This run uses the IHP SG13G2 PDK with a modified .lib file. The gates' delay, capacitance and power values were changed, so the results differ from those of the original IHP SG13G2. The other PDK files (.lef, .gds, wire RC) are unchanged.

### config.mk
export PLATFORM = ihp-sg13g2
export DESIGN_NAME = send_buffer_ctrl_flat
export DESIGN_NICKNAME = d
export VERILOG_FILES = /design/src/rtl/send_buffer_ctrl_pkg.sv /design/src/rtl/send_buffer_ctrl_if.sv /design/src/rtl/send_buffer_ctrl_btn_edge_sync.sv /design/src/rtl/send_buffer_ctrl.sv /design/src/flat_wrapper.sv
export SDC_FILE = /design/constraint.sdc
export NUM_CORES = 1
export LEC_CHECK = 0
export ABC_AREA = 1
export BUFFER_PORTS_ARGS = -buffer_cell sg13g2_buf_4
export CORE_MARGIN = 22
export CORE_UTILIZATION = 30
export DETAILED_ROUTE_END_ITERATION = 12
export GPL_TIMING_DRIVEN = 0
export LIB_FILES = /design/modified/sg13g2_stdcell_typ_1p20V_25C.lib
export MAX_ROUTING_LAYER = Metal4
export PLACE_DENSITY_LB_ADDON = 0.2
export SYNTH_ARGS = -nofsm -noshare
export SYNTH_HDL_FRONTEND = slang
export SYNTH_SLANG_ARGS = --single-unit
### constraint.sdc
create_clock -name clk -period 2.1 [get_ports clk]
set_input_delay 0.105 -clock clk [delete_from_list [all_inputs] [get_ports clk]]
set_output_delay 0.105 -clock clk [all_outputs]
set_load 0.05 [all_outputs]
### src/rtl/send_buffer_ctrl_pkg.sv
// Shared types and constants for the key-driven UART send buffer.
package send_ctrl_pkg;

    typedef enum logic {
        ST_IDLE,
        ST_SEND
    } state_t;

    localparam logic MODE_SINGLE = 1'b0;
    localparam logic MODE_BURST  = 1'b1;

    localparam int SAT_WRAP  = 0;
    localparam int SAT_CLAMP = 1;

endpackage

### src/rtl/send_buffer_ctrl_if.sv
// Valid/ready byte channel between the send buffer and the UART TX front end.
interface send_buffer_ctrl_if #(
    parameter int DATA_W = 8
);
    logic [DATA_W-1:0] tx_data;
    logic              tx_valid;
    logic              tx_ready;

    modport master (output tx_data, output tx_valid, input tx_ready);
    modport slave  (input tx_data, input tx_valid, output tx_ready);
endinterface

### src/rtl/send_buffer_ctrl_btn_edge_sync.sv
// Key synchroniser followed by a rising-edge detector; a held key yields one pulse.
module btn_edge_sync #(
    parameter int SYNC_STAGES = 2
) (
    input  logic clk,
    input  logic rst_n,
    input  logic i_btn,
    output logic o_pulse
);
    logic [SYNC_STAGES-1:0] r_sync;
    logic                   r_prev;

    always_ff @(posedge clk or negedge rst_n) begin
        if (!rst_n) begin
            r_sync <= '0;
            r_prev <= 1'b0;
        end else begin
            r_sync <= {r_sync[SYNC_STAGES-2:0], i_btn};
            r_prev <= r_sync[SYNC_STAGES-1];
        end
    end

    assign o_pulse = r_sync[SYNC_STAGES-1] & ~r_prev;

endmodule

### src/rtl/send_buffer_ctrl.sv
// Editable DEPTH-entry transmit buffer: keys edit entries in idle, then one entry
// or the whole buffer is streamed over the valid/ready channel.
module send_buffer_ctrl
    import send_ctrl_pkg::*;
#(
    parameter int  DATA_W      = 8,
    parameter int  DEPTH       = 8,
    parameter int  SAT_MODE    = 0,
    parameter int  SYNC_STAGES = 2,
    localparam int IDX_W       = $clog2(DEPTH)
) (
    input  logic                clk,
    input  logic                rst_n,
    input  logic                i_btn_next,
    input  logic                i_btn_prev,
    input  logic                i_btn_inc,
    input  logic                i_btn_dec,
    input  logic                i_btn_send,
    input  logic                i_burst_mode,
    send_buffer_ctrl_if.master  tx_if,
    output logic [DATA_W-1:0]   o_preview_data,
    output logic [IDX_W-1:0]    o_preview_index,
    output logic                o_busy,
    output logic                o_send_done
);
    localparam logic [DATA_W-1:0] MAX_VAL  = '1;
    localparam logic [IDX_W-1:0]  LAST_IDX = IDX_W'(DEPTH - 1);

    state_t            r_state, w_state_next;
    logic [IDX_W-1:0]  r_index, w_index_next;
    logic [IDX_W-1:0]  r_ptr, w_ptr_next;
    logic              r_burst, w_burst_next;
    logic              r_send_done, w_done_next;
    logic [DATA_W-1:0] r_ram [DEPTH];
    logic [DATA_W-1:0] r_preview_data;
    logic [IDX_W-1:0]  r_preview_index;

    logic              w_ev_next, w_ev_prev, w_ev_inc, w_ev_dec, w_ev_send;
    logic              w_wr_en;
    logic [DATA_W-1:0] w_wr_data, w_cur, w_tx_word;
    logic              w_tx_valid;

    btn_edge_sync #(.SYNC_STAGES(SYNC_STAGES)) u_sync_next (.clk(clk), .rst_n(rst_n), .i_btn(i_btn_next), .o_pulse(w_ev_next));
    btn_edge_sync #(.SYNC_STAGES(SYNC_STAGES)) u_sync_prev (.clk(clk), .rst_n(rst_n), .i_btn(i_btn_prev), .o_pulse(w_ev_prev));
    btn_edge_sync #(.SYNC_STAGES(SYNC_STAGES)) u_sync_inc  (.clk(clk), .rst_n(rst_n), .i_btn(i_btn_inc),  .o_pulse(w_ev_inc));
    btn_edge_sync #(.SYNC_STAGES(SYNC_STAGES)) u_sync_dec  (.clk(clk), .rst_n(rst_n), .i_btn(i_btn_dec),  .o_pulse(w_ev_dec));
    btn_edge_sync #(.SYNC_STAGES(SYNC_STAGES)) u_sync_send (.clk(clk), .rst_n(rst_n), .i_btn(i_btn_send), .o_pulse(w_ev_send));

    assign w_cur      = r_ram[r_index];
    assign w_tx_word  = r_ram[r_ptr];
    assign w_tx_valid = (r_state == ST_SEND);

    always_ff @(posedge clk or negedge rst_n) begin
        if (!rst_n) begin
            r_state     <= ST_IDLE;
            r_index     <= '0;
            r_ptr       <= '0;
            r_burst     <= MODE_SINGLE;
            r_send_done <= 1'b0;
        end else begin
            r_state     <= w_state_next;
            r_index     <= w_index_next;
            r_ptr       <= w_ptr_next;
            r_burst     <= w_burst_next;
            r_send_done <= w_done_next;
        end
    end

    // A send event wins the cycle; edits always use the index from before any move.
    always_comb begin
        w_state_next = r_state;
        w_index_next = r_index;
        w_ptr_next   = r_ptr;
        w_burst_next = r_burst;
        w_done_next  = 1'b0;
        w_wr_en      = 1'b0;
        w_wr_data    = w_cur;
        case (r_state)
            ST_IDLE: begin
                if (w_ev_send) begin
                    w_state_next = ST_SEND;
                    w_burst_next = i_burst_mode;
                    w_ptr_next   = (i_burst_mode == MODE_SINGLE) ? r_index : '0;
                end else begin
                    if (w_ev_inc && !w_ev_dec) begin
                        w_wr_en   = 1'b1;
                        w_wr_data = (w_cur == MAX_VAL) ? ((SAT_MODE == SAT_CLAMP) ? MAX_VAL : '0)
                                                       : w_cur + 1'b1;
                    end else if (w_ev_dec && !w_ev_inc) begin
                        w_wr_en   = 1'b1;
                        w_wr_data = (w_cur == '0) ? ((SAT_MODE == SAT_WRAP) ? MAX_VAL : '0)
                                                  : w_cur - 1'b1;
                    end
                    if (w_ev_next && !w_ev_prev) begin
                        w_index_next = r_index + 1'b1;
                    end else if (w_ev_prev && !w_ev_next) begin
                        w_index_next = r_index - 1'b1;
                    end
                end
            end
            ST_SEND: begin
                if (w_tx_valid && tx_if.tx_ready) begin
                    if (r_burst == MODE_BURST && r_ptr != LAST_IDX) begin
                        w_ptr_next = r_ptr + 1'b1;
                    end else begin
                        w_state_next = ST_IDLE;
                        w_done_next  = 1'b1;
                    end
                end
            end
            default: w_state_next = ST_IDLE;
        endcase
    end

    always_ff @(posedge clk or negedge rst_n) begin
        if (!rst_n) begin
            for (int i = 0; i < DEPTH; i++) begin
                r_ram[i] <= '0;
            end
            r_preview_data  <= '0;
            r_preview_index <= '0;
        end else begin
            if (w_wr_en) begin
                r_ram[r_index] <= w_wr_data;
            end
            r_preview_data  <= w_cur;
            r_preview_index <= r_index;
        end
    end

    assign tx_if.tx_valid  = w_tx_valid;
    assign tx_if.tx_data   = w_tx_valid ? w_tx_word : '0;
    assign o_busy          = w_tx_valid;
    assign o_send_done     = r_send_done;
    assign o_preview_data  = r_preview_data;
    assign o_preview_index = r_preview_index;

endmodule

### src/flat_wrapper.sv
// flat-port wrapper written by rule: the top's interface ports become plain ports
module send_buffer_ctrl_flat import send_ctrl_pkg::*;
#(
    parameter int  DATA_W      = 8,
    parameter int  DEPTH       = 8,
    parameter int  SAT_MODE    = 0,
    parameter int  SYNC_STAGES = 2,
    localparam int IDX_W       = $clog2(DEPTH)
)
  (clk, rst_n, i_btn_next, i_btn_prev, i_btn_inc, i_btn_dec, i_btn_send, i_burst_mode, o_preview_data, o_preview_index, o_busy, o_send_done, tx_if_tx_data, tx_if_tx_valid, tx_if_tx_ready);
  send_buffer_ctrl_if #(.DATA_W(DATA_W)) tx_if_i ();
  input  logic clk;
  input  logic rst_n;
  input  logic i_btn_next;
  input  logic i_btn_prev;
  input  logic i_btn_inc;
  input  logic i_btn_dec;
  input  logic i_btn_send;
  input  logic i_burst_mode;
  output logic [DATA_W-1:0] o_preview_data;
  output logic [IDX_W-1:0] o_preview_index;
  output logic o_busy;
  output logic o_send_done;
  output wire logic [$bits(tx_if_i.tx_data)-1:0] tx_if_tx_data;
  output wire logic [$bits(tx_if_i.tx_valid)-1:0] tx_if_tx_valid;
  input wire logic [$bits(tx_if_i.tx_ready)-1:0] tx_if_tx_ready;
  assign tx_if_tx_data = tx_if_i.tx_data;
  assign tx_if_tx_valid = tx_if_i.tx_valid;
  assign tx_if_i.tx_ready = tx_if_tx_ready;
  send_buffer_ctrl #(.DATA_W(DATA_W), .DEPTH(DEPTH), .SAT_MODE(SAT_MODE), .SYNC_STAGES(SYNC_STAGES)) u_core (.clk(clk), .rst_n(rst_n), .i_btn_next(i_btn_next), .i_btn_prev(i_btn_prev), .i_btn_inc(i_btn_inc), .i_btn_dec(i_btn_dec), .i_btn_send(i_btn_send), .i_burst_mode(i_burst_mode), .tx_if(tx_if_i), .o_preview_data(o_preview_data), .o_preview_index(o_preview_index), .o_busy(o_busy), .o_send_done(o_send_done));
endmodule
### ihp-sg13g2_excerpts/config.mk
# Excerpt of ihp-sg13g2/config.mk
# The design's config.mk overrides what is set with ?=.
export DONT_USE_CELLS += \
sg13g2_lgcp_1 \
sg13g2_sighold \
sg13g2_slgcp_1 \
sg13g2_dfrbp_2
export IO_PLACER_V ?= Metal2
export IO_PLACER_H ?= Metal3
export MIN_ROUTING_LAYER    ?= Metal2
export MAX_ROUTING_LAYER    ?= Metal5
### ihp-sg13g2_excerpts/tech.lef
# Excerpt of ihp-sg13g2/lef/sg13g2_tech.lef
LAYER Metal1
  TYPE ROUTING ;
  DIRECTION HORIZONTAL ;
  PITCH 0.42 ;
  WIDTH 0.16 ;
END Metal1
LAYER Metal2
  TYPE ROUTING ;
  DIRECTION VERTICAL ;
  PITCH 0.48 ;
  WIDTH 0.20 ;
END Metal2
LAYER Metal3
  TYPE ROUTING ;
  DIRECTION HORIZONTAL ;
  PITCH 0.42 ;
  WIDTH 0.20 ;
END Metal3
LAYER Metal4
  TYPE ROUTING ;
  DIRECTION VERTICAL ;
  PITCH 0.48 ;
  WIDTH 0.20 ;
END Metal4
LAYER Metal5
  TYPE ROUTING ;
  DIRECTION HORIZONTAL ;
  PITCH 0.42 ;
  WIDTH 0.20 ;
END Metal5
# Excerpt of ihp-sg13g2/lef/sg13g2_stdcell.lef
SITE CoreSite
  CLASS CORE ;
  SIZE 0.48 BY 3.78 ;
END CoreSite
### ihp-sg13g2_excerpts/setRC.tcl
# Excerpt of ihp-sg13g2/setRC.tcl
# kohm/um and pF/um, for estimates until the routed wires are extracted.
set_layer_rc -layer Metal2 -resistance 2.53519E-03 -capacitance 1.69121E-04
set_layer_rc -layer Metal3 -resistance 1.54329E-03 -capacitance 1.82832E-04
set_layer_rc -layer Metal4 -resistance 6.31424E-04 -capacitance 1.66454E-04
set_layer_rc -layer Metal5 -resistance 6.84051E-04 -capacitance 8.57431E-05
set_wire_rc -signal -resistance 2.07259E-03 -capacitance 1.73072E-04
set_wire_rc -clock -resistance 2.48603E-03 -capacitance 1.44812E-04
### ihp-sg13g2_excerpts/modified/cells.lib
/* modified .lib (not the original values) */
/* Excerpt of the modified library that the flow read. It holds, for a selection of cell families,
   the type with the most total area after synthesis (run 1). It also covers part of the worst setup
   path after layout (run 1). Some of that path's arcs have their delay table, with only the index
   points near the path's slews and loads. Where several tables fit an arc's edges, the slowest sets
   its delay; tables that set no delay on this path are left out. Further tables are examples, with
   their first few index points only. Other cells, attributes and tables are omitted. */
/* /design/modified/sg13g2_stdcell_typ_1p20V_25C.lib (modified) */
library (sg13g2_stdcell_typ_1p20V_25C) {
  delay_model : table_lookup;
  capacitive_load_unit (1,pf);
  leakage_power_unit : "1pW";
  time_unit : "1ns";
  voltage_unit : "1V";
  nom_voltage : 1.2;
  power_lut_template (POWER_7x7ds1) {
    variable_1 : input_transition_time;
    variable_2 : total_output_net_capacitance;
  }
  lu_table_template (TIMING_DELAY_7x7ds1) {
    variable_1 : input_net_transition;
    variable_2 : total_output_net_capacitance;
  }
  power_lut_template (passive_POWER_7x1ds1) {
    variable_1 : input_transition_time;
  }
  cell (sg13g2_a21oi_1) {
    area : 9.072;
    cell_leakage_power : 95.0159;
    pin (Y) {
      direction : "output";
      function : "!((A1*A2)+B1)";
      max_capacitance : 0.3;
      timing () {
        related_pin : "B1";
        timing_sense : negative_unate;
        timing_type : combinational;
        when : "(A1 * !A2)";
        cell_rise (TIMING_DELAY_7x7ds1) {
          index_1 ("0.0186, 0.0966, 0.174");
          index_2 ("0.001, 0.0234, 0.039");
          values ( \
            "0.0446943, 0.179661, 0.271145", \
            "0.0721889, 0.21525, 0.306984", \
            "0.0889434, 0.24919, 0.341881" \
          );
        }
      }
      internal_power () {
        related_pin : "B1";
        rise_power (POWER_7x7ds1) {
          index_1 ("0.0186, 0.0966");
          index_2 ("0.001, 0.0234, 0.039");
          values ( \
            "0.00324103, 0.00388768, 0.00382803", \
            "0.00315512, 0.00352801, 0.00359743" \
          );
        }
      }
    }
    pin (A1) {
      direction : "input";
      capacitance : 0.00220016;
    }
    pin (A2) {
      direction : "input";
      capacitance : 0.00222613;
    }
    pin (B1) {
      direction : "input";
      capacitance : 0.00210115;
    }
  }
  cell (sg13g2_and2_1) {
    area : 9.072;
    cell_leakage_power : 118.345;
    pin (X) {
      direction : "output";
      function : "(A*B)";
      max_capacitance : 0.3;
      timing () {
        related_pin : "A";
        timing_sense : positive_unate;
        timing_type : combinational;
        cell_rise (TIMING_DELAY_7x7ds1) {
          index_1 ("0.0186, 0.0966");
          index_2 ("0.001, 0.0234, 0.039");
          values ( \
            "0.0716013, 0.145889, 0.193088", \
            "0.106366, 0.181705, 0.228822" \
          );
        }
      }
    }
    pin (A) {
      direction : "input";
      capacitance : 0.00251713;
    }
    pin (B) {
      direction : "input";
      capacitance : 0.00251076;
    }
  }
  cell (sg13g2_buf_16) {
    area : 45.36;
    cell_leakage_power : 955.919;
    pin (X) {
      direction : "output";
      function : "A";
      max_capacitance : 4.8;
      timing () {
        related_pin : "A";
        timing_sense : positive_unate;
        timing_type : combinational;
        cell_fall (TIMING_DELAY_7x7ds1) {
          index_1 ("0.0186, 0.0966");
          index_2 ("0.001, 0.3744, 0.624");
          values ( \
            "0.0959468, 0.196931, 0.251274", \
            "0.152239, 0.25519, 0.309399" \
          );
        }
      }
    }
    pin (A) {
      direction : "input";
      capacitance : 0.0155154;
    }
  }
  cell (sg13g2_dfrbpq_1) {
    area : 48.9888;
    cell_leakage_power : 285.889;
    pin (Q) {
      direction : "output";
      function : "IQ";
      max_capacitance : 0.3;
    }
    pin (CLK) {
      direction : "input";
      capacitance : 0.00229883;
      internal_power () {
        rise_power (passive_POWER_7x1ds1) {
          index_1 ("0.0186, 0.0966, 0.174");
          values ( \
            "0.0128143, 0.0123662, 0.0123968" \
          );
        }
      }
    }
    pin (D) {
      direction : "input";
      capacitance : 0.00117828;
    }
    pin (RESET_B) {
      direction : "input";
      capacitance : 0.00422193;
    }
    ff (IQ,IQN) {
      clear : "RESET_B'";
      clocked_on : "CLK";
      next_state : "D";
    }
  }
  cell (sg13g2_dfrbpq_2) {
    area : 50.8032;
    pin (Q) {
      direction : "output";
      function : "IQ";
      max_capacitance : 0.6;
      timing () {
        related_pin : "CLK";
        timing_sense : non_unate;
        timing_type : rising_edge;
        cell_fall (TIMING_DELAY_7x7ds1) {
          index_1 ("0.0186, 0.0966, 0.174");
          index_2 ("0.001, 0.0468");
          values ( \
            "0.256866, 0.35292", \
            "0.314734, 0.410678", \
            "0.35372, 0.449655" \
          );
        }
      }
    }
    pin (CLK) {
      direction : "input";
      capacitance : 0.00230662;
    }
    pin (D) {
      direction : "input";
      capacitance : 0.00118132;
    }
    pin (RESET_B) {
      direction : "input";
      capacitance : 0.0042585;
    }
    ff (IQ,IQN) {
      clear : "RESET_B'";
      clocked_on : "CLK";
      next_state : "D";
    }
  }
  cell (sg13g2_inv_1) {
    area : 5.4432;
    cell_leakage_power : 37.8019;
    pin (Y) {
      direction : "output";
      function : "!(A)";
      max_capacitance : 0.3;
      timing () {
        related_pin : "A";
        timing_sense : negative_unate;
        timing_type : combinational;
        cell_rise (TIMING_DELAY_7x7ds1) {
          index_1 ("0.0186, 0.0966, 0.174");
          index_2 ("0.001, 0.0234, 0.039");
          values ( \
            "0.0252946, 0.104423, 0.157609", \
            "0.0489951, 0.156676, 0.211981", \
            "0.0608349, 0.198067, 0.259822" \
          );
        }
      }
    }
    pin (A) {
      direction : "input";
      capacitance : 0.00217926;
    }
  }
  cell (sg13g2_mux2_1) {
    area : 18.144;
    cell_leakage_power : 165.047;
    pin (X) {
      direction : "output";
      function : "(!S*A0)+(S*A1)";
      max_capacitance : 0.3;
      timing () {
        related_pin : "A0";
        timing_sense : positive_unate;
        timing_type : combinational;
        cell_rise (TIMING_DELAY_7x7ds1) {
          index_1 ("0.0186, 0.0966, 0.174");
          index_2 ("0.001, 0.0234");
          values ( \
            "0.0637652, 0.120764", \
            "0.0924288, 0.149696", \
            "0.111934, 0.169922" \
          );
        }
      }
    }
    pin (A0) {
      direction : "input";
      capacitance : 0.00216883;
    }
    pin (A1) {
      direction : "input";
      capacitance : 0.00225;
    }
    pin (S) {
      direction : "input";
      capacitance : 0.00393924;
    }
  }
  cell (sg13g2_nand2_1) {
    area : 7.2576;
    cell_leakage_power : 32.4982;
    pin (Y) {
      direction : "output";
      function : "!(A*B)";
      max_capacitance : 0.3;
    }
    pin (A) {
      direction : "input";
      capacitance : 0.00291479;
    }
    pin (B) {
      direction : "input";
      capacitance : 0.0030079;
    }
  }
  cell (sg13g2_nand2_2) {
    area : 10.8864;
    pin (Y) {
      direction : "output";
      function : "!(A*B)";
      max_capacitance : 0.6;
      timing () {
        related_pin : "B";
        timing_sense : negative_unate;
        timing_type : combinational;
        cell_rise (TIMING_DELAY_7x7ds1) {
          index_1 ("0.0186, 0.0966, 0.174");
          index_2 ("0.001, 0.0468");
          values ( \
            "0.0351962, 0.129164", \
            "0.069745, 0.190911", \
            "0.0875151, 0.240306" \
          );
        }
      }
    }
    pin (A) {
      direction : "input";
      capacitance : 0.00564754;
    }
    pin (B) {
      direction : "input";
      capacitance : 0.00577026;
    }
  }
  cell (sg13g2_nor2_1) {
    area : 7.2576;
    cell_leakage_power : 38.1448;
    pin (Y) {
      direction : "output";
      function : "!(A+B)";
      max_capacitance : 0.3;
      internal_power () {
        related_pin : "B";
        rise_power (POWER_7x7ds1) {
          index_1 ("0.0186, 0.0966");
          index_2 ("0.001, 0.0234");
          values ( \
            "0.0023832, 0.00282896", \
            "0.0022942, 0.00255872" \
          );
        }
      }
    }
    pin (A) {
      direction : "input";
      capacitance : 0.00319271;
    }
    pin (B) {
      direction : "input";
      capacitance : 0.00306501;
    }
  }
  cell (sg13g2_nor3_1) {
    area : 9.072;
    pin (Y) {
      direction : "output";
      function : "!(A+B+C)";
      max_capacitance : 0.3;
      timing () {
        related_pin : "C";
        timing_sense : negative_unate;
        timing_type : combinational;
        cell_fall (TIMING_DELAY_7x7ds1) {
          index_1 ("0.0186, 0.0966");
          index_2 ("0.001, 0.0234");
          values ( \
            "0.0274437, 0.084303", \
            "0.0545369, 0.137359" \
          );
        }
      }
    }
    pin (A) {
      direction : "input";
      capacitance : 0.00316153;
    }
    pin (B) {
      direction : "input";
      capacitance : 0.00317337;
    }
    pin (C) {
      direction : "input";
      capacitance : 0.0030437;
    }
  }
  cell (sg13g2_o21ai_1) {
    area : 9.072;
    cell_leakage_power : 68.3856;
    pin (Y) {
      direction : "output";
      function : "!((A1+A2)*B1)";
      max_capacitance : 0.3;
      timing () {
        related_pin : "A1";
        timing_sense : negative_unate;
        timing_type : combinational;
        cell_rise (TIMING_DELAY_7x7ds1) {
          index_1 ("0.0186, 0.0966");
          index_2 ("0.001, 0.0234, 0.039");
          values ( \
            "0.098257, 0.328732, 0.486546", \
            "0.140162, 0.376367, 0.534598" \
          );
        }
      }
    }
    pin (A1) {
      direction : "input";
      capacitance : 0.00370871;
    }
    pin (A2) {
      direction : "input";
      capacitance : 0.00367466;
    }
    pin (B1) {
      direction : "input";
      capacitance : 0.00353059;
    }
  }
  cell (sg13g2_or2_1) {
    area : 9.072;
    cell_leakage_power : 67.788;
    pin (X) {
      direction : "output";
      function : "(A+B)";
      max_capacitance : 0.3;
      timing () {
        related_pin : "A";
        timing_sense : positive_unate;
        timing_type : combinational;
        cell_rise (TIMING_DELAY_7x7ds1) {
          index_1 ("0.0186, 0.0966");
          index_2 ("0.001, 0.0234, 0.039");
          values ( \
            "0.0529847, 0.115001, 0.155828", \
            "0.0879186, 0.150426, 0.191303" \
          );
        }
      }
    }
    pin (A) {
      direction : "input";
      capacitance : 0.00271563;
    }
    pin (B) {
      direction : "input";
      capacitance : 0.00252683;
    }
  }
  cell (sg13g2_xnor2_1) {
    area : 14.5152;
    cell_leakage_power : 81.8021;
    pin (Y) {
      direction : "output";
      function : "!(A^B)";
      max_capacitance : 0.3;
      timing () {
        related_pin : "A";
        timing_sense : non_unate;
        timing_type : combinational;
        cell_rise (TIMING_DELAY_7x7ds1) {
          index_1 ("0.0186, 0.0966, 0.174");
          index_2 ("0.001, 0.0234, 0.039");
          values ( \
            "0.0756106, 0.259117, 0.384122", \
            "0.113894, 0.30383, 0.429342", \
            "0.137676, 0.34245, 0.469046" \
          );
        }
      }
    }
    pin (A) {
      direction : "input";
      capacitance : 0.004385;
    }
    pin (B) {
      direction : "input";
      capacitance : 0.00396888;
    }
  }
}
The following results are with the modified .lib, not the original.
**Word-level counts from Yosys, hierarchy flattened**

Index checks and enable logic that the tools add are counted.
W data, S select, Z words.

- $add $sub $neg: 5
- Order comparisons: 3
- Eq/ne operators: 5
- Multiplexer cells: 34
- Bitwise operators: 14
- Reductions and logical operators: 16

Operators by type and width:

| operator | count |
|---|---|
| $mux W8 | 12 |
| $bwmux W64 | 1 |
| $bmux W8 S3 | 2 |
| $demux W8 S3 | 1 |
| $mux W3 | 6 |
| $mux W1 | 10 |
| $add A8 B1 Y8 const B | 1 |
| $eq A8 B8 Y1 const B | 1 |
| $ge A4 B4 Y1 const B | 2 |
| $logic_not A8 Y1 | 1 |
| $not A3 Y4 | 2 |
| $sub A8 B1 Y8 const B | 1 |
| $logic_and A1 B1 Y1 | 7 |
| $not A1 Y1 | 7 |
| $add A3 B1 Y3 const B | 2 |
| $ne A2 B2 Y1 const B | 3 |
| $pmux W3 S2 | 1 |
| $reduce_and A3 Y1 | 2 |
| $and A1 B1 Y1 | 5 |
| $logic_not A1 Y1 | 4 |
| $lt A4 B1 Y1 const B | 1 |
| $ne A3 B3 Y1 const B | 1 |
| $sub A3 B1 Y3 const B | 1 |
| $pmux W1 S2 | 1 |
| 2 further kinds | 2 |

- Register bits: 99
- Bits of input ports: 9

**Logic depth before layout (Yosys ltp)**

Gate-level depths: netlist (run 1).

- Depth after elaboration: 11
- Mapped depth: 15
- Depth with buffers taken out: 14

**Modules after synthesis**

Synthesis (run 1) repeated with hierarchy kept, for this count alone.

- Cell total of the unflattened synthesis: 595
- Area, all modules: 9125.7 um2

By module, submodules not included:

| module | instances | cells each | area each (um2) |
|---|---|---|---|
| send_buffer_ctrl | 1 | 570 | 8300.1 |
| btn_edge_sync | 5 | 5 | 165.1 |

**Worst setup path after synthesis (run 1)**

No wires, ideal clock.

- Path type: reg-to-reg
- Start: register u_core.r_index[0]
- End: register u_core.r_ram[13] (netlist name)
- Arrival time: 1771 ps
- Path slack: 122 ps
- Cell stages (with the launch flop): 13
- Path through: dfrbpq_1 -> buf_16 -> nor3_2 -> nand2_2 -> nand2_2 -> nor2_1 -> nand2_2 -> nand2_2 -> nor2b_2 -> a21oi_2 -> nor2_2 -> xnor2_1 -> a21oi_1

- Cells in the longest elaborated chain, start to end: 11

RTL lines:

| element | RTL line | source |
|---|---|---|
| from (decl) | send_buffer_ctrl.sv:30 | `logic [IDX_W-1:0] r_index, w_index_next;` |
| from (signal assigned) | send_buffer_ctrl.sv:62 | `r_index <= w_index_next;` |
| $not A3 Y4 (implied by the code) (*) | send_buffer_ctrl.sv:49 | `assign w_cur = r_ram[r_index];` |
| $bmux W8 S3 (*) | send_buffer_ctrl.sv:49 |  |
| $mux W8 (implied by the code) (*) (2 in series) | send_buffer_ctrl.sv:49 |  |
| via u_core.w_cur[2] | send_buffer_ctrl.sv:40 | `logic [DATA_W-1:0] w_wr_data, w_cur, w_tx_word;` |
| $sub A8 B1 Y8 / $logic_not A8 Y1 (equally long branches) | send_buffer_ctrl.sv:92, send_buffer_ctrl.sv:91 |  |
| $mux W8 | send_buffer_ctrl.sv:91 | `w_wr_data = (w_cur == '0) ? ((SAT_MODE == SAT_WRAP) ? MAX_VAL : '0)` |
| $mux W8 | send_buffer_ctrl.sv:89 | `end else if (w_ev_dec && !w_ev_inc) begin` |
| $mux W8 (*) | send_buffer_ctrl.sv:85 | `if (w_ev_inc && !w_ev_dec) begin` |
| $mux W8 (*) | send_buffer_ctrl.sv:80 | `if (w_ev_send) begin` |
| $mux W8 (*) | send_buffer_ctrl.sv:78 | `case (r_state)` |
| $bwmux W64 (*) | send_buffer_ctrl.sv:124 | `r_ram[r_index] <= w_wr_data;` |
| to (signal, indexed assignment) | send_buffer_ctrl.sv:124 |  |
| to (decl) | send_buffer_ctrl.sv:34 | `logic [DATA_W-1:0] r_ram [DEPTH];` |

The timed path passes the listed nets; every way through them passes the cells marked *. The select of a mux whose other input is x is not followed.
A chain may end at the register's enable or synchronous reset.

**Worst setup path in the final report (run 1)**

- Start: register u_core.r_index[1]
- End: register u_core.r_ram[55] (netlist name)

- Cells in the longest elaborated chain, start to end: 11

RTL lines:

| element | RTL line |
|---|---|
| $not A3 Y4 (implied by the code) (*) | send_buffer_ctrl.sv:49, send_buffer_ctrl.sv:124 |
| $bmux W8 S3 | send_buffer_ctrl.sv:49 |
| $mux W8 (implied by the code) (2 in series) | send_buffer_ctrl.sv:49 |
| $sub A8 B1 Y8 / $logic_not A8 Y1 (equally long branches) | send_buffer_ctrl.sv:92, send_buffer_ctrl.sv:91 |
| $mux W8 | send_buffer_ctrl.sv:91 |
| $mux W8 | send_buffer_ctrl.sv:89 |
| $mux W8 | send_buffer_ctrl.sv:85 |
| $mux W8 | send_buffer_ctrl.sv:80 |
| $mux W8 | send_buffer_ctrl.sv:78 |
| $bwmux W64 (*) | send_buffer_ctrl.sv:124 |

Every way passes the cells marked *; elsewhere a longest branch is shown, timed or not. The select of a mux whose other input is x is not followed.

**The excerpt's cells in the synthesized netlist (run 1)**

Instances and area:

| cell type | count | total area (um2) |
|---|---|---|
| dfrbpq_1 | 99 | 4849.9 |
| a21oi_1 | 102 | 925.3 |
| nor2_1 | 99 | 718.5 |
| nand2_1 | 43 | 312.1 |
| inv_1 | 53 | 288.5 |
| buf_16 | 3 | 136.1 |
| nand2_2 | 11 | 119.8 |
| xnor2_1 | 8 | 116.1 |
| nor3_1 | 12 | 108.9 |
| o21ai_1 | 10 | 90.7 |
| and2_1 | 7 | 63.5 |
| mux2_1 | 2 | 36.3 |
| or2_1 | 1 | 9.1 |
| types not in the excerpt (17) | 116 | 1247.4 |
| total | 566 | 9022.1 |

**Cell delays on the worst setup path of the routed design (run 1)**

With extracted wires. A load is pins plus wire; the timer also models wire resistance, so a delay can differ from the table's value at that load.

- Path type: reg-to-reg
- Clock arrival at the launching flip-flop: 0.4621 ns

Arcs:

| cell type | pins | transitions | input wire delay (ns) | slew at the input (ns) | fanout | load (pF) | cell delay (ns) | arrival at the output (ns) |
|---|---|---|---|---|---|---|---|---|
| dfrbpq_2 | CLK to Q | rise to fall | 0.0000 | 0.0474 | 2 | 0.0190 | 0.3158 | 0.7778 |
| buf_16 | A to X | fall to fall | 0.0002 | 0.0642 | 2 | 0.0194 | 0.1339 | 0.9119 |
| buf_16 | A to X | fall to fall | 0.0001 | 0.0322 | 8 | 0.0411 | 0.1164 | 1.0285 |
| nand2_2 | B to Y | fall to rise | 0.0009 | 0.0361 | 5 | 0.0246 | 0.0943 | 1.1237 |
| buf_1 | A to X | rise to rise | 0.0004 | 0.0906 | 1 | 0.0060 | 0.1447 | 1.2687 |
| nor3_1 | C to Y | rise to fall | 0.0001 | 0.0545 | 1 | 0.0038 | 0.0486 | 1.3174 |
| a21oi_1 | B1 to Y | fall to rise | 0.0000 | 0.0396 | 1 | 0.0063 | 0.0846 | 1.4020 |
| nand2_2 | A to Y | rise to fall | 0.0000 | 0.0797 | 1 | 0.0065 | 0.0830 | 1.4850 |
| nor2_2 | B to Y | fall to rise | 0.0001 | 0.0596 | 3 | 0.0262 | 0.1438 | 1.6289 |
| nand2_2 | B to Y | rise to fall | 0.0008 | 0.1430 | 2 | 0.0140 | 0.1436 | 1.7733 |
| nor4_2 | D to Y | fall to rise | 0.0002 | 0.0972 | 2 | 0.0100 | 0.1630 | 1.9365 |
| a21oi_2 | A2 to Y | rise to fall | 0.0001 | 0.1696 | 3 | 0.0328 | 0.1696 | 2.1062 |
| buf_1 | A to X | fall to fall | 0.0019 | 0.1322 | 1 | 0.0074 | 0.1688 | 2.2768 |
| nor4_2 | B to Y | fall to rise | 0.0001 | 0.0535 | 1 | 0.0074 | 0.1800 | 2.4569 |
| nor2_2 | B to Y | rise to fall | 0.0001 | 0.1458 | 1 | 0.0092 | 0.0762 | 2.5332 |
| buf_8 | A to X | fall to fall | 0.0001 | 0.0501 | 8 | 0.0602 | 0.1491 | 2.6824 |
| a21oi_1 | A2 to Y | fall to rise | 0.0027 | 0.0575 | 1 | 0.0019 | 0.0754 | 2.7604 |

- Arrival time: 2.7604 ns
- Data required time: 2.3782 ns
- Path slack: -0.3823 ns

The following results are with the modified .lib, not the original.
==> qor.yml, run 1 <==
rsz0062_at_grt: "yes"
synth_simple_gate_area_share_pct: 21.1
status: "complete, but fails checks"
yosys_register_bits: 99
clock_sinks: 99
ys_seq_area_share_pct: 53.8
viasPerCell: 6.57
synthFlopType: "dfrbpq_1"
drive_above_1_share_pct: 33.5
clk-insertion-delay-late_ns: 0.46
dieArea_sq_um: 47300
synth_top_area_share_pct: 53.8
core_area_sq_um: 29500
dp_cells: 636
min_path_type: "reg2reg"
htree_levels: 4
grt_pass1_vias: 4807
power_mw: 10.6
placed_cell_area_sq_um: 9750
antenna_found_initial: 0
yosys_warnings: 1
register_area_sq_um: 4860
relSlewSlack_pct: 85.4
period_share_pct: 118
multi_input_area_sq_um: 3960
finalMaxSlewViolations: 0
synth_xor_area_share_pct: 1.29
syn_area_per_cell_sq_um: 15.9
worstMarginPinSlew_ns: 0.366
grtUsageTotal_pct: 9.88
start_util_pct: 30.6
cts_buffer_depth: 2
routedWlPerCell_um: 34.3
row_count: 45
cts_buffers: 17
cts_tree: "built"
stdcell_area_sq_um: 12200
hpwl_um: 17100
synth-compound-area-share_pct: 16.5
firstDrtPassIters: 5
syn-num-nets: 575
p_leak_nw: 829
synthCells: 566
cts_root_buf: "buf_8"
skew_ns: 0.00858
start_kind: "flop"
globalplace.congestion: 0.600
yosys.cell_types.count: 30
die_w_um: 217
antenna_cells: 0
pin_count: 31
portBuffers: 30
fin_ws_ns: -0.382
antenna_left: 0
fill_cells: 1828
peakVddDrop_v: 0.0137
syn_area_sq_um: 9020
crit_fanout: 8
finalWorstPathRequiredPeriod_ns: 2.48
areaGrowthSynthToFinish_pct: 35.0
drt_first_iter_violations: 297
grt_remaining_overflow: 0
final_net_count: 721
required_ns: 2.38
synth_top_cell_by_area: "dfrbpq_1"
fin_setup_tns_ns: -17.30
final_cells: 723
num_tap_cells: 0
finalSetupViolCount: 57
critPathKind: "reg2reg"
violations: "max-fanout violations, negative setup slack"
drc_errors: 0
cap_viol_max_count: 0
timing.fmax_mhz: 403
synthMuxAreaShare_pct: 0.402
hold_violations: 0
p_per_area_nw_per_um2: 866
synth_comb_area_leader: "simple AND/OR/NAND/NOR gates"
wl_um: 24800
critical_path_arrival_ns: 2.76
ys_top_cells_by_area: "dfrbpq_1 (54%), a21oi_1 (10%), nor2_1 (8.0%), nand2_1 (3.5%), inv_1 (3.2%)"
clk_pin_slew_worst_paths_ns: 0.05
end_kind: "flop"
fanout_violations: 1
hold-worst-slack_ns: 0.308
grt_pass1_wl_um: 36800
die_y_um: 217
dr_total_vias: 4753
grt_max_degree: 17
synth_commonest_cells: "a21oi_1 (102), dfrbpq_1 (99), nor2_1 (99)"
yosysMostFrequentCell: "a21oi_1"
==> repair_timing <==
action,4_1_cts,5_1_grt
setup buffers,49,6
pin swaps,45,28
endpoints found under the hold margin,7,0
hold buffers,7,0
resized for setup,146,45
gates cloned,0,0
setup endpoints to repair,79,71
==> metrics by stage <==
| stage | setup WS, ns | util (%) |
|---|---|---|
| floorplan | 0.122 | - |
| global placement | -0.716 | 32.1 |
| detailed placement | -1.21 | 33.1 |
| CTS | -0.401 | 40.3 |
| global route | -0.605 | 41.3 |
| finish | -0.382 | 41.3 |
==> cells in the final DEF (no fill, tap or decap), types with 2 or more instances in the layout <==
master / Yosys / final
buf_4: 0 / 26
dfrbpq_2: 0 / 5
nand2_2: 11 / 15
buf_16: 3 / 22
and2_1: 7 / 7
nor2_2: 8 / 23
inv_2: 2 / 8
o21ai_1: 10 / 10
and3_1: 3 / 3
nand3_1: 6 / 6
a221oi_1: 11 / 11
xnor2_1: 8 / 8
mux2_1: 2 / 2
a22oi_1: 24 / 24
nand2_1: 43 / 39
a21oi_2: 2 / 48
inv_4: 2 / 6
dlygate4sd3_1: 0 / 7
inv_1: 53 / 42
nor3_2: 6 / 13
a21oi_1: 102 / 56
nand2b_1: 4 / 4
buf_2: 7 / 33
a21o_1: 2 / 2
dfrbpq_1: 99 / 94
nor3_1: 12 / 5
buf_1: 14 / 61
nor2b_1: 16 / 12
nor2_1: 99 / 84
buf_8: 0 / 32
nor2b_2: 2 / 6
nor4_1: 6 / 3
nor4_2: 1 / 4
==> worst paths after layout <==
path | endpoint | from | depth (start not counted) | slack (ns)
max reg2reg | u_core.r_ram[55] | u_core.r_index[1] | 16 | -0.38
min reg2reg | u_core.u_sync_prev.r_sync[1] | u_core.u_sync_prev.r_sync[0] | 0 | 0.31
max in group asynchronous | u_core.r_ram[1] | rst_n | 4 | 0.91
max | u_core.r_ram[55] | u_core.r_index[1] | 16 | -0.38
min | u_core.u_sync_prev.r_sync[1] | u_core.u_sync_prev.r_sync[0] | 0 | 0.31
min in group asynchronous | u_core.r_ram[54] | rst_n | 3 | 0.57
==> worst max-delay path: stages (launching register included) <==
cell	delay [ns]
dfrbpq_2	0.32
buf_16	0.13
buf_16	0.12
nand2_2	0.09
buf_1	0.14
nor3_1	0.05
a21oi_1	0.08
nand2_2	0.08
nor2_2	0.14
nand2_2	0.14
nor4_2	0.16
a21oi_2	0.17
buf_1	0.17
nor4_2	0.18
nor2_2	0.08
buf_8	0.15
a21oi_1	0.08
==> registers in the layout (all words and copies together) (netlist names) <==
register / count
u_core.u_sync_next.r_prev: 1
u_core.u_sync_inc.r_prev: 1
u_core.o_preview_index: 3
u_core.o_send_done: 1
u_core.u_sync_prev.r_prev: 1
u_core.u_sync_inc.r_sync: 2
u_core.u_sync_prev.r_sync: 2
u_core.u_sync_send.r_prev: 1
u_core.u_sync_send.r_sync: 2
u_core.u_sync_dec.r_prev: 1
u_core.o_busy: 1
u_core.r_burst: 1
u_core.u_sync_dec.r_sync: 2
u_core.r_ram: 64
u_core.r_ptr: 3
u_core.o_preview_data: 8
u_core.r_index: 3
u_core.u_sync_next.r_sync: 2
==> where the power goes <==
part           internal (mW)  switching [mW]
combinational           1.97            2.42
clock                   1.12           0.532
sequential              4.14           0.360
total                   7.23            3.32
==> cell families after synthesis <==
kind of cell / Yosys count
AND/OR/NAND/NOR: 225
multiplexers: 2
flip-flops: 99
buffers and inverters: 81
AO/OA/AOI/OAI: 151
XOR/XNOR: 8
==> metal layers <==
layer	vias up	wire length, um	track usage [%]
Metal3	191	11500	11.8
Metal5	-	0	-
Metal1	2286	-	-
Metal4	0	1210	0.112
Metal2	2276	12100	17.2
==> area by class of cell <==
class,instances,area share [%]
plain buffers,21,2.95
clock buffers,30,7.12
inverters,57,3.04
multi-input cells,386,32.5
flip-flops and latches,99,39.9
repair buffers,130,14.4
Note: power is estimated with default switching activity, not from simulation.
==> run 2, diff against run 1 <==
--- a/config.mk
+++ b/config.mk
@@ -10,9 +10,7 @@
 export CORE_MARGIN = 22
 export CORE_UTILIZATION = 30
 export DETAILED_ROUTE_END_ITERATION = 12
-export GPL_TIMING_DRIVEN = 0
 export LIB_FILES = /design/modified/sg13g2_stdcell_typ_1p20V_25C.lib
-export MAX_ROUTING_LAYER = Metal4
 export PLACE_DENSITY_LB_ADDON = 0.2
 export SYNTH_ARGS = -nofsm -noshare
 export SYNTH_HDL_FRONTEND = slang
The following results are with the modified .lib, not the original.
==> run 2 against run 1 <==
  * Clock power about the same
  * Largest power group unchanged
  * Design area down 0.33%
  * The flow still finishes with violations (max-fanout violations, negative setup slack)
  * Critical endpoint is now u_core.r_ram[38]
  * Sequential power about the same
  * Clock skew up 0.00091 ns
==> qor.yml, run 2 (synthesis results as in run 1) <==
violations: "max-fanout violations, negative setup slack"
crit_fanout: 8  # unchanged
critical_path_arrival_ns: 2.56  # -0.20 ns
core_area_sq_um: 29500  # unchanged
largest_reg_flops: 64  # unchanged
dieArea_sq_um: 47300  # unchanged
fin_util_pct: 41.2  # -0.14 points
hold-worst-slack_ns: 0.175  # -0.133 ns
peakVddDrop_v: 0.00997  # -27%
placed_cell_area_sq_um: 10200  # +4.4%
cp_slowest_stage_delay_ns: 0.35  # +0.03 ns
wl_metal2_um: 10900  # -9.4%
p_per_area_nw_per_um2: 854  # -1.4%
cts_buffer_depth: 2  # unchanged
dp_cells: 688  # +8.2%
row_count: 45  # unchanged
grt_pass1_wl_um: 33700  # -8.5%
switching_power_mw: 3.21  # -3.1%
grt_use_metal2_pct: 14.8  # -2.4 points
antenna_left: 0  # unchanged
period_share_pct: 109  # -9.7 points
swShare_pct: 31.0  # -0.45 points
regMostFlops: "u_core.r_ram"
portBuffers: 30  # unchanged
final_common_cell: "dfrbpq_1"
cpMostUsedCell: "buf_1"
hold_violations: 0  # unchanged
pwr-share-seq_pct: 43.6  # +0.9 points
cts_tree: "built"
final_cells: 750  # +3.7%
clock_sinks: 99  # unchanged
cp_slowest_cell: "dfrbpq_2"
rsz0062_at_grt: "yes"
die_y_um: 217  # unchanged
start_kind: "flop"
antenna_found_initial: 0  # unchanged
cap_viol_max_count: 0  # unchanged
p_leak_nw: 826  # -0.40%
stdcell_area_sq_um: 12100  # -0.33%
fin_ws_ns: -0.179  # +0.203 ns
start_util_pct: 30.6  # unchanged
finalSetupViolCount: 56  # -1.8%
clk_pin_slew_worst_paths_ns: 0.05  # about the same
dr_total_vias: 4672  # -1.7%
busiest_layer: "Metal2"
die_w_um: 217  # unchanged
grt_max_degree: 17  # unchanged
wl_metal4_um: 816  # -33%
drive_above_1_share_pct: 30.4  # -3.1 points
fanout_violations: 1  # unchanged
drt_first_iter_violations: 235  # -21%
finalWorstPathRequiredPeriod_ns: 2.28  # -0.203 ns
cts_root_buf: "buf_8"
wl_um: 22200  # -11%
crit_buf_inv: 5  # unchanged
globalplace.congestion: 0.492  # -18%
metal3_usage_pct: 10.8  # -0.94 points
use_metal4_pct: 0.280  # +0.17 points
final_net_count: 748  # +3.7%
areaGrowthSynthToFinish_pct: 34.5
end_kind: "flop"
preCtsSetupSlack_ns: -0.240  # +0.970 ns
antenna_cells: 0  # unchanged
finalMaxSlewViolations: 0  # unchanged
min_path_type: "in2async"
cts_buffers: 17  # unchanged
grt_pass1_vias: 4812  # +0.10%
clk-insertion-delay-late_ns: 0.47  # about the same
critPathKind: "reg2reg"
comb_power_share_pct: 40.4  # -1.2 points
crit_chain: "buf_2 > inv_4 > nor3_2 > buf_8 > a22oi_1 > nand2_2 > nor2b_2 > buf_1 > a21oi_2 > buf_1 > nor4_2 > nor2_2 > a21oi_1"
grt_remaining_overflow: 0  # unchanged
required_ns: 2.38  # about the same
num_tap_cells: 0  # unchanged
worstMarginPinSlew_ns: 0.321  # -0.0448 ns
skew_ns: 0.00949  # +0.000908 ns
htree_levels: 4  # unchanged
dr_wl_metal3_um: 10400  # -10%
cpLargestDelayFamily: "buffers and inverters"
hpwl_um: 16500  # -3.6%
status: "complete, but fails checks"
grtUsageTotal_pct: 6.36  # -3.5 points
firstDrtPassIters: 4  # -1
relSlewSlack_pct: 87.2  # +1.8 points
viasPerCell: 6.23  # -5.2%
pin_count: 31  # unchanged
layout_common_cells: "dfrbpq_1 (94), buf_1 (93), nor2_1 (87)"
p_clk_share_pct: 16.0  # +0.3 points
drc_errors: 0  # unchanged
internal-power_mw: 7.16  # -1.1%
timing.fmax_mhz: 439  # +8.9%
routedWlPerCell_um: 29.5  # -14%
## run 2: cell count changes in the layout (fill, tap and decap cells not counted), moves of 4 or more
cell	before	now
nand2_1	39	35
buf_1	61	93
inv_1	42	46
buf_16	22	17
nand2_2	15	19
## run 2: routing by layer
layer   part of all wire (%)  up-vias
Metal5                 0.099        -
Metal1                     -     2353
Metal3                    47      129
Metal4                   3.7        2
Metal2                    49     2188
## run 2: path summary, 6_finish.rpt
check,from,endpoint,slack [ns],cells after the start
worst max register to register,u_core.r_index[0],u_core.r_ram[38],-0.18,13
min in group clk,u_core.u_sync_inc.r_sync[0],u_core.u_sync_inc.r_sync[1],0.31,0
worst max-delay path,u_core.r_index[0],u_core.r_ram[38],-0.18,13
worst min register to register,u_core.u_sync_inc.r_sync[0],u_core.u_sync_inc.r_sync[1],0.31,0
max in group asynchronous,rst_n,u_core.o_send_done,1.31,3
worst min-delay path,rst_n,u_core.r_ram[46],0.18,2
## run 2: power groups by stage
stage          Sequential, mW  Combinational (mW)  Clock (mW)
4_1_cts                  4.52                3.77        1.68
3_5_place_dp             4.54                3.38           0
3_3_place_gp             4.55                3.34           0
2_1_floorplan            4.56                1.98           0
6_report                 4.53                4.19        1.66
5_1_grt                  4.59                4.55        1.76
## run 2: what timing repair did
action,in CTS,in global routing
resized for setup,50,80
setup buffers,16,12
hold buffers,7,0
endpoints found under the hold margin,10,0
pin swaps,25,27
setup endpoints to repair,68,71
## run 2: metrics by stage
stage / TNS [ns] / total power, mW
final: -5.90 / 10.4
after global routing: -15.12 / 10.9
after CTS: -6.51 / 9.97
after detailed placement: -9.34 / 7.92
after global placement: -7.25 / 7.89
after floorplan: 0 / 6.54
## run 2: area by class of cell
class / count / area, sq um
Fill cell: 1833 / 17300
Sequential cell: 99 / 4860
Multi-Input combinational cell: 386 / 3940
Timing Repair Buffer: 178 / 2110
Clock buffer: 30 / 867
Inverter: 57 / 356
==> run 3, diff against run 2 <==
--- a/config.mk
+++ b/config.mk
@@ -6,10 +6,10 @@
 export NUM_CORES = 1
 export LEC_CHECK = 0
 export ABC_AREA = 1
-export BUFFER_PORTS_ARGS = -buffer_cell sg13g2_buf_4
 export CORE_MARGIN = 22
 export CORE_UTILIZATION = 30
 export DETAILED_ROUTE_END_ITERATION = 12
+export DONT_BUFFER_PORTS = 1
 export LIB_FILES = /design/modified/sg13g2_stdcell_typ_1p20V_25C.lib
 export PLACE_DENSITY_LB_ADDON = 0.2
 export SYNTH_ARGS = -nofsm -noshare
The following results are with the modified .lib, not the original.
==> run 3 against run 2 <==
  * The run ends with negative hold slack, max-fanout violations, negative setup slack unresolved
  * First-iteration DRC count is 24% higher
  * Via count is 3.2% lower
  * Design area is 2.7% lower
  * Highest routed layer unchanged
==> qor.yml, run 3 (synthesis results as in run 1) <==
p_leak_nw: 839  # +1.6%
antenna_found_initial: 0  # unchanged
p_clk_share_pct: 16.1  # about the same
hold-worst-slack_ns: -0.0314  # -0.207 ns
grt_max_degree: 100  # +83
wl_metal4_um: 945  # +16%
hpwl_um: 16100  # -2.7%
setup.reg_to_reg.worst_slack_ns: -0.21  # -0.03 ns
start_kind: "flop"
rsz0062_at_grt: "yes"
finalMaxSlewViolations: 0  # unchanged
clk-insertion-delay-late_ns: 0.47  # about the same
dr_wl_metal3_um: 10400  # about the same
dieArea_sq_um: 47300  # unchanged
power_mw: 10.3  # -1.1%
grtUsageTotal_pct: 6.29  # -0.071 points
critical_path_cell_count: 14  # +1
timing.fmax_mhz: 432  # -1.4%
register_area_sq_um: 4860  # unchanged
grt_remaining_overflow: 0  # unchanged
period_share_pct: 110  # +1.6 points
cap_viol_max_count: 0  # unchanged
row_count: 45  # unchanged
pwr-share-seq_pct: 45.6  # +2.0 points
multi_input_area_sq_um: 3930  # -0.46%
relSlewSlack_pct: 69.8  # -17 points
firstDrtPassIters: 5  # +1
areaGrowthSynthToFinish_pct: 31.0
fin_setup_tns_ns: -8.42  # -2.53 ns
cts_tree: "built"
core_area_sq_um: 29500  # unchanged
start_util_pct: 30.6  # unchanged
required_ns: 2.37  # about the same
hold_violations: 35  # +35
layout_common_cells: "dfrbpq_1 (94), nor2_1 (87), buf_1 (69)"
critPathKind: "reg2reg"
critical_path_arrival_ns: 2.58  # +0.02 ns
clk_pin_slew_worst_paths_ns: 0.05  # about the same
crit_buf_inv: 1  # -4
violations: "negative hold slack, max-fanout violations, negative setup slack"
globalplace.congestion: 0.494  # +0.53%
antenna_left: 0  # unchanged
die_w_um: 217  # unchanged
min_path_type: "in2async"
drc_errors: 0  # unchanged
cpLargestDelayFamily: "simple AND/OR/NAND/NOR gates"
htree_levels: 4  # unchanged
fill_cells: 1838  # +0.27%
preCtsSetupSlack_ns: -0.376  # -0.136 ns
portBuffers: 0  # -100%
comb_power_share_pct: 38.3  # -2.1 points
grt_pass1_vias: 4560  # -5.2%
internal-power_mw: 7.07  # -1.2%
skew_ns: 0.0124  # +0.00294 ns
final_common_cell: "dfrbpq_1"
drive_above_1_share_pct: 29.5  # -0.95 points
num_tap_cells: 0  # unchanged
r2r-start: "u_core.r_index[2]"
cp_slowest_cell: "dfrbpq_2"
cts_buffer_depth: 2  # unchanged
clock_sinks: 99  # unchanged
crit_chain: "buf_8 > nand2_2 > nor2_2 > nand2_1 > nand2_1 > nor2_2 > nand2_2 > nand2_2 > nor2b_2 > a21oi_2 > nor2_2 > a21oi_1 > nor2_2 > a21oi_1"
finalSetupViolCount: 56  # unchanged
end_kind: "flop"
worstRegToRegCells: 14  # +1
fanout_violations: 3  # +2
die_y_um: 217  # unchanged
peakVddDrop_v: 0.00730  # -27%
cp_slowest_stage_delay_ns: 0.31  # -0.04 ns
antenna_cells: 0  # unchanged
pin_count: 31  # unchanged
wl_metal2_um: 10900  # about the same
p_per_area_nw_per_um2: 868  # +1.6%
switching_power_mw: 3.18  # -1.0%
largest_reg_flops: 64  # unchanged
finalWorstPathRequiredPeriod_ns: 2.31  # +0.0332 ns
crit_fanout: 8  # unchanged
worstMarginPinSlew_ns: 0.758  # +0.437 ns
status: "complete, but fails checks"
swShare_pct: 31.0  # +0.034 points
cts_root_buf: "buf_8"
fin_ws_ns: -0.212  # -0.0332 ns
reg2reg_to: "u_core.r_ram[46]"
cts_buffers: 17  # unchanged
cpMostUsedCell: "nor2_2"
drt_first_iter_violations: 292  # +24%
endpoint: "u_core.r_ram[46]"
viasPerCell: 6.35  # +1.9%
routedWlPerCell_um: 31.3  # +5.8%
final_net_count: 711  # -4.9%
dr_total_vias: 4524  # -3.2%
crit_start: "u_core.r_index[2]"
grt_pass1_wl_um: 33100  # -1.7%
regMostFlops: "u_core.r_ram"
wl_um: 22300  # +0.57%
==> run 3: how the worst min path moves through the flow <==
stage	end	slack (ns)	cells past startpoint
2_1_floorplan	u_core.u_sync_dec.r_sync[0]	0.15	0
3_3_place_gp	u_core.u_sync_prev.r_sync[0]	0.16	0
3_5_place_dp	u_core.u_sync_next.r_sync[0]	0.15	0
4_1_cts	u_core.r_ram[47]	-0.12	0
5_1_grt	u_core.r_ram[46]	0.0003	1
6_report	u_core.r_ram[46]	-0.03	1
==> run 3: metal layers <==
layer | track usage (%) | share of wire (%)
Metal2 | 14.7 | 49
Metal5 | 0 | 0.13
Metal3 | 10.6 | 47
Metal4 | 0.336 | 4.2
==> run 3: cell type report <==
| cell class | instances | share of cell area [%] |
|---|---|---|
| multi-input cells | 386 | 33.2 |
| inverters | 57 | 3.02 |
| flip-flops and latches | 99 | 41.1 |
| clock buffers | 30 | 7.34 |
| repair buffers | 141 | 15.3 |
==> run 3: power groups by stage <==
stage	combinational [mW]	clock (mW)	sequential [mW]
after global routing	4.27	1.77	4.75
after detailed placement	3.16	0	4.70
after floorplan	1.98	0	4.56
final	3.93	1.65	4.68
after global placement	3.12	0	4.70
after CTS	3.52	1.68	4.67
==> run 3: repair_timing <==
item / 4_1_cts / 5_1_grt
setup buffers: 19 / 12
pin swaps: 22 / 29
resized for setup: 48 / 80
hold endpoints to repair: 78 / 64
setup endpoints to repair: 64 / 71
hold buffers: 7 / 3
==> run 3: through the flow <==
| step | std cells | utilization [%] | hold WS (ns) | instance area (sq um) |
|---|---|---|---|---|
| after floorplan | 566 | - | 0.155 | 9020 |
| after global placement | 642 | 33.2 | 0.155 | 9780 |
| after detailed placement | 642 | 33.2 | 0.155 | 9780 |
| after CTS | 698 | 38.0 | -0.117 | 11200 |
| after global routing | 713 | 40.1 | 0.000323 | 11800 |
| final | 713 | 40.1 | -0.0314 | 11800 |
